$ cat src/rtl/ex_mem_skid_stage_if.sv
// EX->MEM stage bus: upstream valid/ready + payload, downstream valid/ready + head entry.
// Optional perf counter outputs present only when EX_MEM_PERF_EN is defined.
interface ex_mem_skid_stage_if #(
    parameter int unsigned DATA_W = 32,
    parameter int unsigned RD_W   = 5,
    parameter int unsigned WB_W   = 2,
    parameter int unsigned CNT_W  = 16
);
    // Elaboration-time sanity on widths
    if (DATA_W == 0 || RD_W == 0 || WB_W == 0 || CNT_W == 0) begin : g_bad_width
        $error("ex_mem_skid_stage_if: all widths must be non-zero");
    end

    // Upstream (EX) side
    logic              valid_i;
    logic              ready_o;
    logic              flush_i;
    logic [WB_W-1:0]   WB_i;
    logic [1:0]        MEM_i;
    logic [DATA_W-1:0] ALUOut_i;
    logic [DATA_W-1:0] RTdata_i;
    logic [RD_W-1:0]   RDaddr_i;

    // Downstream (MEM) side
    logic              valid_o;
    logic              ready_i;
    logic [WB_W-1:0]   WB_o;
    logic              MemRead_o;
    logic              MemWrite_o;
    logic [DATA_W-1:0] ALUOut_o;
    logic [DATA_W-1:0] RTdata_o;
    logic [RD_W-1:0]   RDaddr_o;

`ifdef EX_MEM_PERF_EN
    logic [CNT_W-1:0]  stall_cnt_o;
    logic [CNT_W-1:0]  bubble_cnt_o;
    logic [CNT_W-1:0]  flush_cnt_o;

    modport slave (
        input  valid_i, flush_i, WB_i, MEM_i, ALUOut_i, RTdata_i, RDaddr_i, ready_i,
        output ready_o, valid_o, WB_o, MemRead_o, MemWrite_o, ALUOut_o, RTdata_o, RDaddr_o,
        output stall_cnt_o, bubble_cnt_o, flush_cnt_o
    );

    modport master (
        output valid_i, flush_i, WB_i, MEM_i, ALUOut_i, RTdata_i, RDaddr_i, ready_i,
        input  ready_o, valid_o, WB_o, MemRead_o, MemWrite_o, ALUOut_o, RTdata_o, RDaddr_o,
        input  stall_cnt_o, bubble_cnt_o, flush_cnt_o
    );
`else
    modport slave (
        input  valid_i, flush_i, WB_i, MEM_i, ALUOut_i, RTdata_i, RDaddr_i, ready_i,
        output ready_o, valid_o, WB_o, MemRead_o, MemWrite_o, ALUOut_o, RTdata_o, RDaddr_o
    );

    modport master (
        output valid_i, flush_i, WB_i, MEM_i, ALUOut_i, RTdata_i, RDaddr_i, ready_i,
        input  ready_o, valid_o, WB_o, MemRead_o, MemWrite_o, ALUOut_o, RTdata_o, RDaddr_o
    );
`endif
endinterface

$ cat src/rtl/ex_mem_skid_stage.sv
// EX->MEM pipeline stage with valid/ready flow control and a 2-entry skid buffer
// (main reg drives the outputs, skid reg absorbs one extra entry under back-pressure).
// ready_o is a function of state and reset only, so it never combinationally follows ready_i.
// Optional: define EX_MEM_PERF_EN for saturating stall/bubble/flush counters.
module ex_mem_skid_stage #(
    parameter int unsigned DATA_W = 32,
    parameter int unsigned RD_W   = 5,
    parameter int unsigned WB_W   = 2,
    parameter int unsigned CNT_W  = 16
) (
    input  logic                clk_i,
    input  logic                rst_i,
    ex_mem_skid_stage_if.slave  bus
);

    // Elaboration-time sanity on widths
    if (DATA_W == 0 || RD_W == 0 || WB_W == 0 || CNT_W == 0) begin : g_bad_width
        $error("ex_mem_skid_stage: all widths must be non-zero");
    end

    typedef struct packed {
        logic [WB_W-1:0]   wb;
        logic [1:0]        mem;
        logic [DATA_W-1:0] alu;
        logic [DATA_W-1:0] rt;
        logic [RD_W-1:0]   rd;
    } entry_t;

    typedef enum logic [1:0] {
        ST_EMPTY = 2'd0,
        ST_ONE   = 2'd1,
        ST_FULL  = 2'd2
    } state_e;

    state_e state_q, state_d;
    entry_t main_q,  main_d;
    entry_t skid_q,  skid_d;

    logic   ready_c;
    logic   valid_c;
    logic   accept_c;
    logic   emit_c;
    entry_t in_c;

    // Handshake terms
    assign ready_c  = rst_i & (state_q != ST_FULL);
    assign valid_c  = (state_q != ST_EMPTY);
    assign accept_c = bus.valid_i & ready_c;
    assign emit_c   = valid_c & bus.ready_i;

    // Incoming entry
    assign in_c = '{wb: bus.WB_i, mem: bus.MEM_i, alu: bus.ALUOut_i,
                    rt: bus.RTdata_i, rd: bus.RDaddr_i};

    // Next-state and storage update; flush overrides everything and leaves data untouched
    always_comb begin
        state_d = state_q;
        main_d  = main_q;
        skid_d  = skid_q;
        case (state_q)
            ST_EMPTY: begin
                if (accept_c) begin
                    main_d  = in_c;
                    state_d = ST_ONE;
                end
            end
            ST_ONE: begin
                if (accept_c && emit_c) begin
                    main_d = in_c;
                end else if (accept_c) begin
                    skid_d  = in_c;
                    state_d = ST_FULL;
                end else if (emit_c) begin
                    state_d = ST_EMPTY;
                end
            end
            ST_FULL: begin
                if (emit_c) begin
                    main_d  = skid_q;
                    state_d = ST_ONE;
                end
            end
            default: begin
                state_d = ST_EMPTY;
            end
        endcase
        if (bus.flush_i) begin
            state_d = ST_EMPTY;
            main_d  = main_q;
            skid_d  = skid_q;
        end
    end

    // State and storage registers with synchronous active-low reset
    always_ff @(posedge clk_i) begin
        if (!rst_i) begin
            state_q <= ST_EMPTY;
            main_q  <= '0;
            skid_q  <= '0;
        end else begin
            state_q <= state_d;
            main_q  <= main_d;
            skid_q  <= skid_d;
        end
    end

    // Head outputs; control is gated so an empty stage presents a NOP
    assign bus.ready_o    = ready_c;
    assign bus.valid_o    = valid_c;
    assign bus.WB_o       = main_q.wb & {WB_W{valid_c}};
    assign bus.MemRead_o  = main_q.mem[0] & valid_c;
    assign bus.MemWrite_o = main_q.mem[1] & valid_c;
    assign bus.ALUOut_o   = main_q.alu;
    assign bus.RTdata_o   = main_q.rt;
    assign bus.RDaddr_o   = main_q.rd;

`ifdef EX_MEM_PERF_EN
    logic [CNT_W-1:0] stall_cnt_q,  stall_cnt_d;
    logic [CNT_W-1:0] bubble_cnt_q, bubble_cnt_d;
    logic [CNT_W-1:0] flush_cnt_q,  flush_cnt_d;

    // Saturating event counters
    always_comb begin
        stall_cnt_d  = stall_cnt_q;
        bubble_cnt_d = bubble_cnt_q;
        flush_cnt_d  = flush_cnt_q;
        if (valid_c && !bus.ready_i && (stall_cnt_q != '1)) begin
            stall_cnt_d = stall_cnt_q + CNT_W'(1);
        end
        if (!valid_c && (bubble_cnt_q != '1)) begin
            bubble_cnt_d = bubble_cnt_q + CNT_W'(1);
        end
        if (bus.flush_i && (flush_cnt_q != '1)) begin
            flush_cnt_d = flush_cnt_q + CNT_W'(1);
        end
    end

    // Counter registers, cleared by reset only
    always_ff @(posedge clk_i) begin
        if (!rst_i) begin
            stall_cnt_q  <= '0;
            bubble_cnt_q <= '0;
            flush_cnt_q  <= '0;
        end else begin
            stall_cnt_q  <= stall_cnt_d;
            bubble_cnt_q <= bubble_cnt_d;
            flush_cnt_q  <= flush_cnt_d;
        end
    end

    assign bus.stall_cnt_o  = stall_cnt_q;
    assign bus.bubble_cnt_o = bubble_cnt_q;
    assign bus.flush_cnt_o  = flush_cnt_q;
`endif

endmodule

$ cat src/flat_wrapper.sv
// flat-port wrapper written by rule: the top's interface ports become plain ports
module ex_mem_skid_stage_flat 
#(
    parameter int unsigned DATA_W = 32,
    parameter int unsigned RD_W   = 5,
    parameter int unsigned WB_W   = 2,
    parameter int unsigned CNT_W  = 16
)
  (clk_i, rst_i, bus_valid_i, bus_flush_i, bus_WB_i, bus_MEM_i, bus_ALUOut_i, bus_RTdata_i, bus_RDaddr_i, bus_ready_i, bus_ready_o, bus_valid_o, bus_WB_o, bus_MemRead_o, bus_MemWrite_o, bus_ALUOut_o, bus_RTdata_o, bus_RDaddr_o);
  ex_mem_skid_stage_if #(.DATA_W(DATA_W), .RD_W(RD_W), .WB_W(WB_W), .CNT_W(CNT_W)) bus_i ();
  input  logic clk_i;
  input  logic rst_i;
  input wire logic [$bits(bus_i.valid_i)-1:0] bus_valid_i;
  input wire logic [$bits(bus_i.flush_i)-1:0] bus_flush_i;
  input wire logic [$bits(bus_i.WB_i)-1:0] bus_WB_i;
  input wire logic [$bits(bus_i.MEM_i)-1:0] bus_MEM_i;
  input wire logic [$bits(bus_i.ALUOut_i)-1:0] bus_ALUOut_i;
  input wire logic [$bits(bus_i.RTdata_i)-1:0] bus_RTdata_i;
  input wire logic [$bits(bus_i.RDaddr_i)-1:0] bus_RDaddr_i;
  input wire logic [$bits(bus_i.ready_i)-1:0] bus_ready_i;
  output wire logic [$bits(bus_i.ready_o)-1:0] bus_ready_o;
  output wire logic [$bits(bus_i.valid_o)-1:0] bus_valid_o;
  output wire logic [$bits(bus_i.WB_o)-1:0] bus_WB_o;
  output wire logic [$bits(bus_i.MemRead_o)-1:0] bus_MemRead_o;
  output wire logic [$bits(bus_i.MemWrite_o)-1:0] bus_MemWrite_o;
  output wire logic [$bits(bus_i.ALUOut_o)-1:0] bus_ALUOut_o;
  output wire logic [$bits(bus_i.RTdata_o)-1:0] bus_RTdata_o;
  output wire logic [$bits(bus_i.RDaddr_o)-1:0] bus_RDaddr_o;
  assign bus_i.valid_i = bus_valid_i;
  assign bus_i.flush_i = bus_flush_i;
  assign bus_i.WB_i = bus_WB_i;
  assign bus_i.MEM_i = bus_MEM_i;
  assign bus_i.ALUOut_i = bus_ALUOut_i;
  assign bus_i.RTdata_i = bus_RTdata_i;
  assign bus_i.RDaddr_i = bus_RDaddr_i;
  assign bus_i.ready_i = bus_ready_i;
  assign bus_ready_o = bus_i.ready_o;
  assign bus_valid_o = bus_i.valid_o;
  assign bus_WB_o = bus_i.WB_o;
  assign bus_MemRead_o = bus_i.MemRead_o;
  assign bus_MemWrite_o = bus_i.MemWrite_o;
  assign bus_ALUOut_o = bus_i.ALUOut_o;
  assign bus_RTdata_o = bus_i.RTdata_o;
  assign bus_RDaddr_o = bus_i.RDaddr_o;
  ex_mem_skid_stage #(.DATA_W(DATA_W), .RD_W(RD_W), .WB_W(WB_W), .CNT_W(CNT_W)) u_core (.clk_i(clk_i), .rst_i(rst_i), .bus(bus_i));
endmodule
$ cat config.mk
export PLATFORM = asap7
export DESIGN_NAME = ex_mem_skid_stage_flat
export DESIGN_NICKNAME = d
export VERILOG_FILES = /design/src/rtl/ex_mem_skid_stage_if.sv /design/src/rtl/ex_mem_skid_stage.sv /design/src/flat_wrapper.sv
export SDC_FILE = /design/constraint.sdc
export NUM_CORES = 1
export LEC_CHECK = 0
export ABC_AREA = 1
export BUFFER_PORTS_ARGS = -buffer_cell BUFx4_ASAP7_75t_R
export CORE_MARGIN = 2
export CORE_UTILIZATION = 58
export CORNER = BC
export DETAILED_ROUTE_END_ITERATION = 16
export PLACE_DENSITY = 0.83
export SKIP_CTS_REPAIR_TIMING = 1
export SKIP_LAST_GASP = 1
export SLEW_MARGIN = 20
export SYNTH_ARGS = -nofsm -noshare
export SYNTH_HDL_FRONTEND = slang
export SYNTH_SLANG_ARGS = --single-unit
$ cat constraint.sdc
# times in ps, capacitances in fF
create_clock -name clk_i -period 245 [get_ports clk_i]
set_input_delay 73.5 -clock clk_i [delete_from_list [all_inputs] [get_ports clk_i]]
set_output_delay 73.5 -clock clk_i [all_outputs]
set_load 0.5 [all_outputs]
Yosys cells after proc, flatten, opt, wreduce, memory -nomap -nowiden --
Cells that the tools add are included.
Storage, ports and cells: register bits 148, input bits 78
Cells by class: eq/ne operators 8, mux-type cells 10, bitwise operators 9, reductions and logical operators 8
Operator list (number):
- two-way mux 73 bit | 3
- case mux 73 bit (3 select lines) | 1
- two-way mux 2 bit | 5
- AND reduction 4 bit | 2
- inequality test 2 x 1 -> 1 bit (second input constant) | 3
- case mux 2 bit (3 select lines) | 1
- bitwise AND 1 bit | 5
- AND reduction 5 bit | 1
- inequality test 2 bit (second input constant) | 2
- inequality test 3 x 1 -> 1 bit (second input constant) | 1
- NOT 1 bit | 3
- nonzero test 3 bit | 1
- bitwise AND 2 bit | 1
- == test 2 x 1 -> 1 bit (second input constant) | 1
- == test 2 bit (second input constant) | 1
- zero test 2 bit | 1
- nonzero test 2 bit | 1
- OR reduction 2 bit | 1
- logical AND 1 bit | 1

Longest topological paths before layout --
depth after elaboration 6, gate-level depth with buffers 9, gate-level depth less buffers 7

Worst setup path after synthesis --
No wires, ideal clock.
path type in2reg, start in rst_i, end reg u_core.main_q (netlist bit u_core.bus.ALUOut_o[10]), library setup time 13.9 ps, data arrival time 181.5 ps, required time 231.1 ps, path slack 49.6 ps, cell stages on the path 8, cells stage by stage INVx1 AOI21x1 NAND2x2 OAI21x1 BUFx6f BUFx12f NAND3x1 AOI21x1
Between the ends: word-level cells in the longest chain between the ends 5, elaborated cells on any way between the ends 6, those cells by class 2 x eq/ne; 2 x bitwise; 2 x reduce/logical
RTL lines:
- start, declared | RTL line flat_wrapper.sv:12 | input logic rst_i;
- bitwise AND 1 bit (*) | RTL line ex_mem_skid_stage.sv:46 | assign ready_c = rst_i & (state_q != ST_FULL);
- named net bus_ready_o | RTL line flat_wrapper.sv:21 | output wire logic [$bits(bus_i.ready_o)-1:0] bus_ready_o;
- bitwise AND 1 bit (*) | RTL line ex_mem_skid_stage.sv:48 | assign accept_c = bus.valid_i & ready_c;
- logical AND 1 bit | RTL line ex_mem_skid_stage.sv:68 | if (accept_c && emit_c) begin
- inequality test 2 x 1 -> 1 bit (no line)
- AND reduction 5 bit (no line) (*)
- end signal, assigned | RTL line ex_mem_skid_stage.sv:102 | main_q <= main_d;
- end, declared | RTL line ex_mem_skid_stage.sv:36 | entry_t main_q, main_d;
The timed path passes the listed nets; every way through them passes the cells marked *. A chain may end at the register's enable or synchronous reset.

Worst setup path in the final report --
start reg u_core.state_q[1], end out bus_MemRead_o
Between the ends: word-level cells in the longest chain between the ends 2
RTL lines:
- start, declared | RTL line ex_mem_skid_stage.sv:35 | state_e state_q, state_d;
- start signal, assigned | RTL line ex_mem_skid_stage.sv:101 | state_q <= state_d;
- nonzero test 2 bit | RTL line ex_mem_skid_stage.sv:47 | assign valid_c = (state_q != ST_EMPTY);
- bitwise AND 1 bit | RTL line ex_mem_skid_stage.sv:111 | assign bus.MemRead_o = main_q.mem[0] & valid_c;
- end, declared | RTL line flat_wrapper.sv:24 | output wire logic [$bits(bus_i.MemRead_o)-1:0] bus_MemRead_o;
No other way between the ends.

==> reports/metrics.cfg <==
[worst_setup_path]
critical_path_depth = 3
crit_start = u_core.state_q[1]$_SDFFE_PP0P_
rr_startpoint = u_core.state_q[0]$_SDFFE_PP0P_
ff2ff_setup_slack_ps = 23
arrival_ps = 172
cpLargestDelayFamily = flip-flops
cp_num_buf_inv = 1
cp-start-kind = flip-flop
max_stage_delay_ps = 54
crit_fanout = 6
path_cells = NAND2x2 -> AND2x2 -> BUFx6f
critPathKind = flip-flop to primary output
end_kind = primary output
crit_slowest_cell = DFFHQNx2
critPathRequiredTime_ps = 172
reg2reg_depth = 10
r2r_end = u_core.bus.ALUOut_o[30]$_SDFFE_PN0P_
endpoint = bus_MemRead_o

[routing]
detailedRoute.firstIterationViolations = 53
wl_per_cell_um = 2.068
finalWirelength_mm = 2.306
ant_nets = 0
drt-pass1-iter-count = 4
routed-via-count = 7909
viasPerCell = 7.093
drc = 0

[clock_network]
clkLatencyLatePin_ps = 64
cts_tree = built
htreeDepth = 4
cts.sinks = 148
path_clk_slew_ps = 15
numCtsBuffers = 17
root_buffer = BUFx4
clock_path_buffers = 2

[synthesis]
yosysWarnings = 1
ys_async_sr_fraction_pct = 0
ys.flop_type = DFFHQNx1
synthCells = 919
synthTopCellsByArea = DFFHQNx1 (35%), OAI21x1 (21%), AOI21x1 (14%), NAND3x1 (9.4%), BUFx2 (5.7%)
synthDistinctLibCells = 23
postSynthAreaPerCell_sq_um = 0.1352
syn_nets = 997
synth_top_cell_area_share_pct = 34.75
yosysTopAreaCell = DFFHQNx1
syn-cell-area_sq_um = 124.2
ys_seq_elements = 148
yosysSeqAreaShare_pct = 34.75

[timing]
finalMaxSlewViolations = 0
hold_viol = 0
rsz0062_at_grt = yes
whs_ps = 27.52
fin_ws_ps = -0.8925
clock_skew_ps = 5.842
worst_slew_pin_slew_ps = 193.1
max-slew-margin-rel_pct = 39.66
max_clock_freq_mhz = 4067
fin_crit_ps = 245.9
post-route-period-util_pct = 100.4
setup_violations = 3

[place]
hpwl_mm = 1.771
gp_congestion = 0.5356
portBuffers = 152

[power_and_ir_drop]
total_power_mw = 2.319
peakVddDrop_mv = 6.589
powerDensity_nw_per_um2 = 16330
p_leak_nw = 88.33

[outcome]
status = finished, violations left
violations = setup timing

[die]
initial_core_util_pct = 59.53
die_h_um = 18.63
num_rows = 53
io_pins = 153
die_w_um = 18.63
die_area_sq_um = 347.2
core_sq_um = 208.6

[final_layout]
syn_to_final_growth_pct = 14.33
multi_input_area_sq_um = 63.89
seq_area_sq_um = 43.19
num-fill-cells = 1110
antenna_cells = 0
drive_above_1_share_pct = 25.47
fin_nets = 1074

[run]
max_cap_violations = 0

[global_route]
grt_overflow = 0
grt_pass1_wl_mm = 3.731
grt_pass1_vias = 7326
grt_max_degree = 52
grtUsageTotal_pct = 8.203

[worst_hold_path]
hold_class = input port to flip-flop
hp-start = bus_RTdata_i[28]
holdPathStages = 3

-- cell usage in the layout, fill, tap and decap left out, drive strengths merged --
| cell | instances |
|---|---|
| DFFHQN | 148 |
| NAND3 | 73 |
| NAND2 | 82 |
| BUF | 230 |
| AOI21 | 150 |
| OAI21 | 220 |
| INV | 92 |
| AND2 | 4 |
| NOR2 | 3 |
| OA211 | 1 |
| XOR2 | 1 |
| CKINVDC | 1 |
| AND4 | 1 |
| AOI211 | 2 |
| OA21 | 1 |
-- sequential cells by signal (all words and copies together) (netlist names) --
signal,count
u_core.bus.RDaddr_o,5
u_core.bus.ALUOut_o,32
u_core.bus.RTdata_o,32
u_core.state_q,2
u_core.skid_q,73
u_core.main_q,4
-- cells by family (layout without fill, tap and decap cells) --
logic type	count (synthesis)	in the layout	share of synthesized area, %
compound gates	374	374	35.20
simple gates	163	163	15.87
xor+xnor	1	1	0.1291
flops	148	148	34.75
buf+inv	233	323	14.05
-- worst min path at each step --
| stage | to | slack, ps |
|---|---|---|
| 2_1_floorplan | u_core.skid_q[65]$_SDFFE_PN0P_ | 38 |
| 3_3_place_gp | u_core.skid_q[2]$_SDFFE_PN0P_ | 38 |
| 3_5_place_dp | u_core.skid_q[3]$_SDFFE_PN0P_ | 39 |
| 4_1_cts | u_core.skid_q[33]$_SDFFE_PN0P_ | 28 |
| 5_1_grt | u_core.skid_q[33]$_SDFFE_PN0P_ | 25 |
| 6_report | u_core.skid_q[33]$_SDFFE_PN0P_ | 28 |
-- cells in the mapped netlist, types with 2 or more instances --
master    instances
OAI21x1         220
AOI21x1         150
DFFHQNx1        148
BUFx2            97
INVx1            81
NAND2x1          80
NAND3x1          73
BUFx3            25
BUFx6f           10
BUFx12f           7
BUFx4f            7
AND2x2            4
NOR2x1            3
AOI211x1          2
BUFx5             2
INVx3             2
NAND2x2           2
-- where the power goes --
| part | internal [mW] | switching (mW) | total [mW] |
|---|---|---|---|
| clock | 0.618 | 0.407 | 1.03 |
| sequential | 0.943 | 0.00773 | 0.951 |
| combinational | 0.151 | 0.192 | 0.343 |
-- stage by stage --
stage	area, sq um	instances	worst slack [ps]	util [%]	setup TNS [ps]
2_1_floorplan	124.2	919	49.60	-	0
3_3_place_gp	135.1	1078	19.84	64.74	0
3_5_place_dp	135.1	1078	18.48	64.74	0
4_1_cts	141.3	1110	-21.17	67.73	-97.66
5_1_grt	142.0	1115	-7.940	68.06	-27.67
6_report	142.0	1115	-0.8925	68.06	-1.690
-- per-layer routing --
layer | wire length, um | vias up | GRT usage (%) | part of all wire (%)
M1 | - | 3141 | - | -
M2 | 888 | 4283 | 18.44 | 39
M3 | 1085 | 384 | 15.67 | 47
M4 | 221 | 99 | 3.369 | 9.6
M5 | 111 | 2 | 2.688 | 4.8
M6 | 0 | 0 | 0 | 0
M7 | 0 | - | 0 | 0
-- worst register-to-register path, stage by stage, from the launching register on --
cell and delay [ps]:
DFFHQNx2 47, BUFx3 19, BUFx3 17, NAND2x1 12, AOI21x1 8, INVx1 11, NOR2x2 14, INVx3 13
BUFx6f 22, OAI21x1 32, AOI21x1 9
-- final cells by class --
class | count | area share [%]
Clock buffer | 23 | 3.593
Multi-Input combinational cell | 538 | 44.99
Timing Repair Buffer | 207 | 15.38
Inverter | 84 | 2.659
Clock inverter | 9 | 0.7906
Sequential cell | 148 | 30.41
Tap cell | 106 | 2.177
(Power assumes the default switching activity.)
